===== config.mk =====
export PLATFORM = ihp-sg13g2
export DESIGN_NAME = vend_ctrl
export DESIGN_NICKNAME = d
export VERILOG_FILES = /design/src/rtl/vend_ctrl.sv
export SDC_FILE = /design/constraint.sdc
export NUM_CORES = 1
export LEC_CHECK = 0
export BUFFER_PORTS_ARGS = -buffer_cell sg13g2_buf_2
export CAP_MARGIN = 20
export CORE_UTILIZATION = 25
export DETAILED_ROUTE_END_ITERATION = 12
export PLACE_DENSITY = 0.48
export SETUP_SLACK_MARGIN = 0.4
export SLEW_MARGIN = 20
export SYNTH_ARGS = -nofsm -noshare
export SYNTH_HDL_FRONTEND = slang
export SYNTH_SLANG_ARGS = --single-unit

===== constraint.sdc =====
create_clock -name clk_i -period 1.3 [get_ports clk_i]
set_input_delay 0.065 -clock clk_i [delete_from_list [all_inputs] [get_ports clk_i]]
set_output_delay 0.065 -clock clk_i [all_outputs]
set_load 0.01 [all_outputs]

===== src/rtl/vend_ctrl.sv =====
// -----------------------------------------------------------------------------
// vend_ctrl -- vending-machine purchase sequencer.
//
// Accumulates coin credit, issues a one-cycle dispense strobe with the change
// amount once the item price is reached, and (optionally) refunds credit on a
// cancel request. All outputs come straight from flops.
//
// Optional feature macro: VEND_CANCEL_EN
//   defined   -> cancel_i is honoured and the REFUND state is reachable
//   undefined -> cancel_i is ignored; credit persists until a purchase or reset
//
// Parameters
//   PRICE     item price in cents (multiple of 5, 5 .. 2**CREDIT_W-26)
//   CREDIT_W  width of credit/change values
//
// Ports
//   clk_i           system clock, rising edge
//   rst_ni          asynchronous active-low reset
//   nickle_i        5-cent coin pulse (highest priority)
//   dime_i          10-cent coin pulse
//   quarter_i       25-cent coin pulse (lowest priority)
//   cancel_i        refund request pulse
//   credit_o        accumulated credit
//   busy_o          high in VEND/REFUND; coins and cancel are dropped
//   soda_o          one-cycle dispense strobe
//   change_o        change/refund amount, 0 unless change_valid_o
//   change_valid_o  one-cycle strobe qualifying change_o
//   state_o         current FSM state (debug visibility)
//
// Handshake: the coin inputs and cancel_i are single-cycle "valid" pulses with
// no backpressure; busy_o is the inverse of "ready" -- any pulse sampled while
// busy_o is high is discarded, so the upstream must hold off until it drops.
// change_valid_o is a one-cycle valid with no ready; change_o is meaningful
// only in that cycle.
// -----------------------------------------------------------------------------
module vend_ctrl #(
  parameter int PRICE    = 20,
  parameter int CREDIT_W = 6
) (
  input  logic                clk_i,
  input  logic                rst_ni,
  input  logic                nickle_i,
  input  logic                dime_i,
  input  logic                quarter_i,
  input  logic                cancel_i,
  output logic [CREDIT_W-1:0] credit_o,
  output logic                busy_o,
  output logic                soda_o,
  output logic [CREDIT_W-1:0] change_o,
  output logic                change_valid_o,
  output logic [1:0]          state_o
);

  typedef enum logic [1:0] {
    S_IDLE    = 2'd0,
    S_COLLECT = 2'd1,
    S_VEND    = 2'd2,
    S_REFUND  = 2'd3
  } state_t;

  localparam logic [CREDIT_W-1:0] PRICE_C = CREDIT_W'(PRICE);

  state_t              state_q, state_d;
  logic [CREDIT_W-1:0] credit_q, credit_d;
  logic [CREDIT_W-1:0] change_q, change_d;
  logic                soda_q, soda_d;
  logic                chg_vld_q, chg_vld_d;
  logic                busy_q, busy_d;

  logic [CREDIT_W-1:0] coin_val;
  logic                coin_seen;
  logic [CREDIT_W-1:0] sum;
  logic                cancel_take;

  // Fixed priority: only the highest-priority coin of a cycle is credited.
  always_comb begin
    coin_val = '0;
    if (nickle_i)       coin_val = CREDIT_W'(5);
    else if (dime_i)    coin_val = CREDIT_W'(10);
    else if (quarter_i) coin_val = CREDIT_W'(25);
  end

  assign coin_seen = nickle_i | dime_i | quarter_i;
  // PRICE bound guarantees credit (< PRICE) + 25 fits in CREDIT_W bits.
  assign sum = credit_q + coin_val;

`ifdef VEND_CANCEL_EN
  // In IDLE a lone cancel has nothing to refund, so it needs a coin with it.
  assign cancel_take = cancel_i &&
                       ((state_q == S_COLLECT) || ((state_q == S_IDLE) && coin_seen));
`else
  assign cancel_take = 1'b0;
`endif

  always_comb begin
    state_d  = state_q;
    credit_d = credit_q;
    change_d = '0;
    unique case (state_q)
      S_IDLE, S_COLLECT: begin
        if (cancel_take) begin
          // Refund wins over vend even if the same-cycle coin reaches PRICE.
          state_d  = S_REFUND;
          change_d = sum;
          credit_d = '0;
        end else if (coin_seen) begin
          if (sum >= PRICE_C) begin
            state_d  = S_VEND;
            change_d = sum - PRICE_C;
            credit_d = '0;
          end else begin
            state_d  = S_COLLECT;
            credit_d = sum;
          end
        end
      end
      S_VEND, S_REFUND: begin
        state_d = S_IDLE;
      end
      default: begin
        state_d  = S_IDLE;
        credit_d = '0;
      end
    endcase
    // Strobes are registered alongside the state they belong to.
    soda_d    = (state_d == S_VEND);
    chg_vld_d = (state_d == S_VEND) || (state_d == S_REFUND);
    busy_d    = chg_vld_d;
  end

  always_ff @(posedge clk_i or negedge rst_ni) begin
    if (!rst_ni) begin
      state_q   <= S_IDLE;
      credit_q  <= '0;
      change_q  <= '0;
      soda_q    <= 1'b0;
      chg_vld_q <= 1'b0;
      busy_q    <= 1'b0;
    end else begin
      state_q   <= state_d;
      credit_q  <= credit_d;
      change_q  <= change_d;
      soda_q    <= soda_d;
      chg_vld_q <= chg_vld_d;
      busy_q    <= busy_d;
    end
  end

  assign credit_o       = credit_q;
  assign change_o       = change_q;
  assign soda_o         = soda_q;
  assign change_valid_o = chg_vld_q;
  assign busy_o         = busy_q;
  assign state_o        = state_q;

endmodule


* Word-level counts from Yosys, hierarchy flattened
Index checks and enable logic that the tools add are counted.
** Word-level totals
- Register bits :: 16
- Bits of input ports :: 6
- Word-level logic and storage cells :: 30
** Cells by class
- $add $sub $neg :: 2
- Magnitude comparators :: 1
- Equal/unequal tests :: 5
- Mux-type cells :: 10
- Bitwise operators :: 2
- Reduce and logical (&&, ||, !) cells :: 5
** Operators with widths (count)
- 2-to-1 mux 6 bit :: 5
- 2-to-1 mux 5 bit :: 2
- equality test 2 bit, second input constant :: 4
- adder 6 bit :: 1
- >= comparator 6 x 5 -> 1 bit, second input constant :: 1
- subtractor 6 x 5 -> 6 bit, second input constant :: 1
- 2-to-1 mux 2 bit :: 2
- case mux 2 bit (2 select lines) :: 1
- OR reduction 2 bit :: 2
- equality test 2 x 1 -> 1 bit, second input constant :: 1
- zero test 2 bit :: 1
- OR 1 bit :: 2
- AND reduction 2 bit :: 1
- logical OR 1 bit :: 1

* Logic depth before layout (Yosys ltp)
- Depth in word-level cells :: 10
- Mapped depth :: 8

* Worst setup path after synthesis
Ideal clock, no wire load.
- Kind :: reg-to-reg
- Start point :: reg credit_q[0] (netlist: credit_o[0])
- End point :: reg change_q[2] (netlist: change_o[2])
- Library setup time :: 128 ps
- Data arrival time :: 1298 ps
- Data required time :: 1172 ps
- Path slack :: -125 ps
- Stages on the path, launching flop included :: 8
- Buffers on the path :: 0
- Clock period less this slack :: 1425 ps
- Path through :: dfrbpq_1 -> a21o_1 -> a22oi_1 -> xor2_1 -> a221oi_1 -> nor4_2 -> and2_1 -> nor3_1
** On the way
- Word-level cells in the longest chain between the ends :: 5
- Elaborated cells on any way between the ends :: 6
** RTL lines
- start: declaration :: line 64 : logic [CREDIT_W-1:0] credit_q, credit_d;
- start signal: assignment :: line 141 : credit_q <= credit_d;
- adder 6 bit (*) :: line 85 : assign sum = credit_q + coin_val;
- subtractor 6 x 5 -> 6 bit / >= comparator 6 x 5 -> 1 bit (equally long branches) :: line 109, 107
- 2-to-1 mux 6 bit (*) :: line 107 : if (sum >= PRICE_C) begin
- 2-to-1 mux 6 bit (*) :: line 106 : end else if (coin_seen) begin
- 2-to-1 mux 6 bit (*) :: line 99 : unique case (state_q)
- net change_d[2] :: line 65 : logic [CREDIT_W-1:0] change_q, change_d;
- end signal: assignment :: line 142 : change_q <= change_d;
- end: declaration :: line 65
The timed path passes the listed nets; every way through them passes the cells marked *.
A chain may end at the register's enable or synchronous reset.

* Final worst setup path
- Start point :: reg credit_q[0] (netlist: credit_o[0])
- End point :: reg credit_q[0] (netlist: credit_o[0])
** On the way
- Word-level cells in the longest chain between the ends :: 3
** RTL lines (line)
- adder 6 bit (*) :: 85
- >= comparator 6 x 5 -> 1 bit :: 107
- 2-to-1 mux 6 bit (*) :: 107
Every way passes the cells marked *; elsewhere a longest branch is shown, timed or not.

==> metrics.cfg <==
[outcome]
status = finished with violations
violations = setup timing

[power]
leakagePower_nw = 247
power_density_mw_per_mm2 = 981
ir_worst_vdd_mv = 4.78

[worst_setup_path]
crit_chain = a21o_1 > buf_1 > buf_1 > a22oi_1 > buf_2 > buf_1 > o21ai_1 > a21oi_2 > buf_2 > buf_1 > nand3_1 > nand2_1
crit_buf_inv = 6
critPathSlowestCell = dfrbpq_2
critPathLaunchType = flip-flop
crit_fanout = 8
crit_type = flip-flop to flip-flop
crit_family = buffers and inverters
slowest_delay_ns = 0.20
cp-end-kind = flip-flop
cp.required_ns = 1.36
crit_arrival_ns = 1.50
crit_cells = 12
reg2reg_depth = 12
path_common_cell = buf_1

[clock_tree]
cts-root-buf = buf_4
clk_latency_ns = 0.17
numClockSinks = 13
htree_levels = 1
clk_path_buf_depth = 2
cts_tree = built
cts_buffers = 3
clk_pin_slew_ns = 0.04

[floorplanning]
start_util_pct = 26.7
rows = 20
die_area_mm2 = 0.0133
core_mm2 = 0.00606
num_tap_cells = 0
die_w_um = 115
ios = 23
die_h_um = 115

[timing]
drv_slew = 0
fin_crit_ns = 1.44
rsz0062_at_grt = true
worst_pin_slew_ns = 0.207
setup-violations-final = 13
finalCritPeriodShare_pct = 111
setup_tns_ns = -1.48
timing.fmax_ghz = 0.693
fin_ws_ns = -0.142
hold_viol_final = 0
finalClockSkew_ns = 0.00221
relSlewSlack_pct = 91.7
drv_fanout = 0

[synth]
synth_seq_area_share_pct = 39.4
ys_types = 28
synth_warnings = 1
syn_area_mm2 = 0.00162
synth_nets = 119
syn_inst = 113
synth.avg_cell_area_um2 = 14.3
synth_top_flop_cell = dfrbpq_1
synth_seq_cells = 13

[global_routing]
gr-total-overflow = 0
grt_pass1_vias = 1005
grt_pass1_wl_um = 5890
antenna_found_initial = 0
grt_usage_pct = 3.75
grt_max_degree = 9

[layout]
diodes = 0
final_cell_mix = 40 x buf_1, 30 x buf_2, 12 x nand2_1, 12 x o21ai_1, 11 x dfrbpq_1
nNetsFinal = 184
areaGrowthSynthToFinish_pct = 37.2
final_common_cell = buf_1
drive_gt1_share_pct = 27.1

[place]
dpl.hpwl_um = 2870
dpl_worst_slack_ns = -0.111
globalplace.congestion = 0.481
portBuffers = 20

[drt]
wl_um = 3680
wire_per_inst_um = 20.8
drc = 0
ant_nets = 0
vias = 1007
drtIter0Drc = 62
firstDrtPassIters = 4
viasPerCell = 5.69

[run]
max_cap_violations = 0

[min_path]
hp-class = input port to async pin

==> worst register-to-register path: stages, from the launching register on <==
cell	delay, ns
dfrbpq_2	0.20
a21o_1	0.12
buf_1	0.06
buf_1	0.07
a22oi_1	0.10
buf_2	0.14
buf_1	0.08
o21ai_1	0.09
a21oi_2	0.16
buf_2	0.13
buf_1	0.07
nand3_1	0.07
nand2_1	0.04
==> area by class of cell <==
class | count | area [µm²]
fill | 416 | 3840
inverter | 2 | 10.9
clock inverter | 1 | 5.44
multi-input combinational | 87 | 951
sequential | 13 | 640
tie | 1 | 7.26
clock buffer | 3 | 43.5
timing repair buffer | 70 | 562
==> path summary, 6_finish.rpt <==
path	endpoint	slack [ns]	from
min in group clk_i	state_o[0]	0.24	quarter_i
max	credit_o[0]	-0.14	credit_o[0]
max in group asynchronous	change_o[4]	0.91	rst_ni
max reg2reg	credit_o[0]	-0.14	credit_o[0]
min reg2reg	state_o[0]	0.31	state_o[0]
min	busy_o	0.11	rst_ni
==> power by group <==
group          internal, mW  switching, mW
clock network        0.0872         0.0765
logic                 0.570          0.603
registers             0.771         0.0702
total                  1.43          0.750
==> flip-flops by register name, indices dropped and copies added (netlist names) <==
signal and count:
change_o 6, busy_o 1, state_o 1, credit_o 5
==> kinds of logic after synthesis <==
logic type	Yosys count	synth area share, %
xor+xnor	6	5.38
compound gates	28	18.2
flops	13	39.4
simple gates	51	29.2
mux	2	2.24
buf+inv	12	5.27
other cells	1	0.448
==> cells in the mapped netlist (3+ instances only) <==
cell type	n	share of area [%]
a21o_1	5	3.9
a21oi_1	5	2.8
a22oi_1	3	2.0
and2_1	6	3.4
and3_1	3	2.4
buf_1	9	4.0
dfrbpq_1	13	39
nand2_1	14	6.3
nand3_1	4	2.2
nor2_1	6	2.7
nor3_1	7	3.9
o21ai_1	12	6.7
xnor2_1	3	2.7
xor2_1	3	2.7
==> metal layers <==
layer	share of wire, %	routed length, µm	GRT usage, %	vias to the layer above
Metal1	-	-	-	529
Metal3	49	1790	6.37	20
Metal5	0	0	0	-
Metal4	1.6	57	0	0
Metal2	50	1830	8.93	458
==> per-stage QoR <==
step                      area [µm²]  power, mW  util (%)  hold slack (ns)  cells
after global routing            2220       2.35      36.6            0.103    177
after floorplan                 1620       1.43         -            0.162    113
after detailed placement        1950       1.83      32.2            0.294    153
after CTS                       2100       2.07      34.6            0.113    168
final                           2220       2.18      36.6            0.112    177
after global placement          1950       1.81      32.2            0.288    153
==> what timing repair did <==
item,4_1_cts,5_1_grt
pin swaps,7,11
endpoints found under the setup margin,13,13
cloned,0,0
setup buffers,11,9
hold buffers,0,0
gates resized for setup,3,13
No activity file was read; power rests on OpenSTA's default activity.
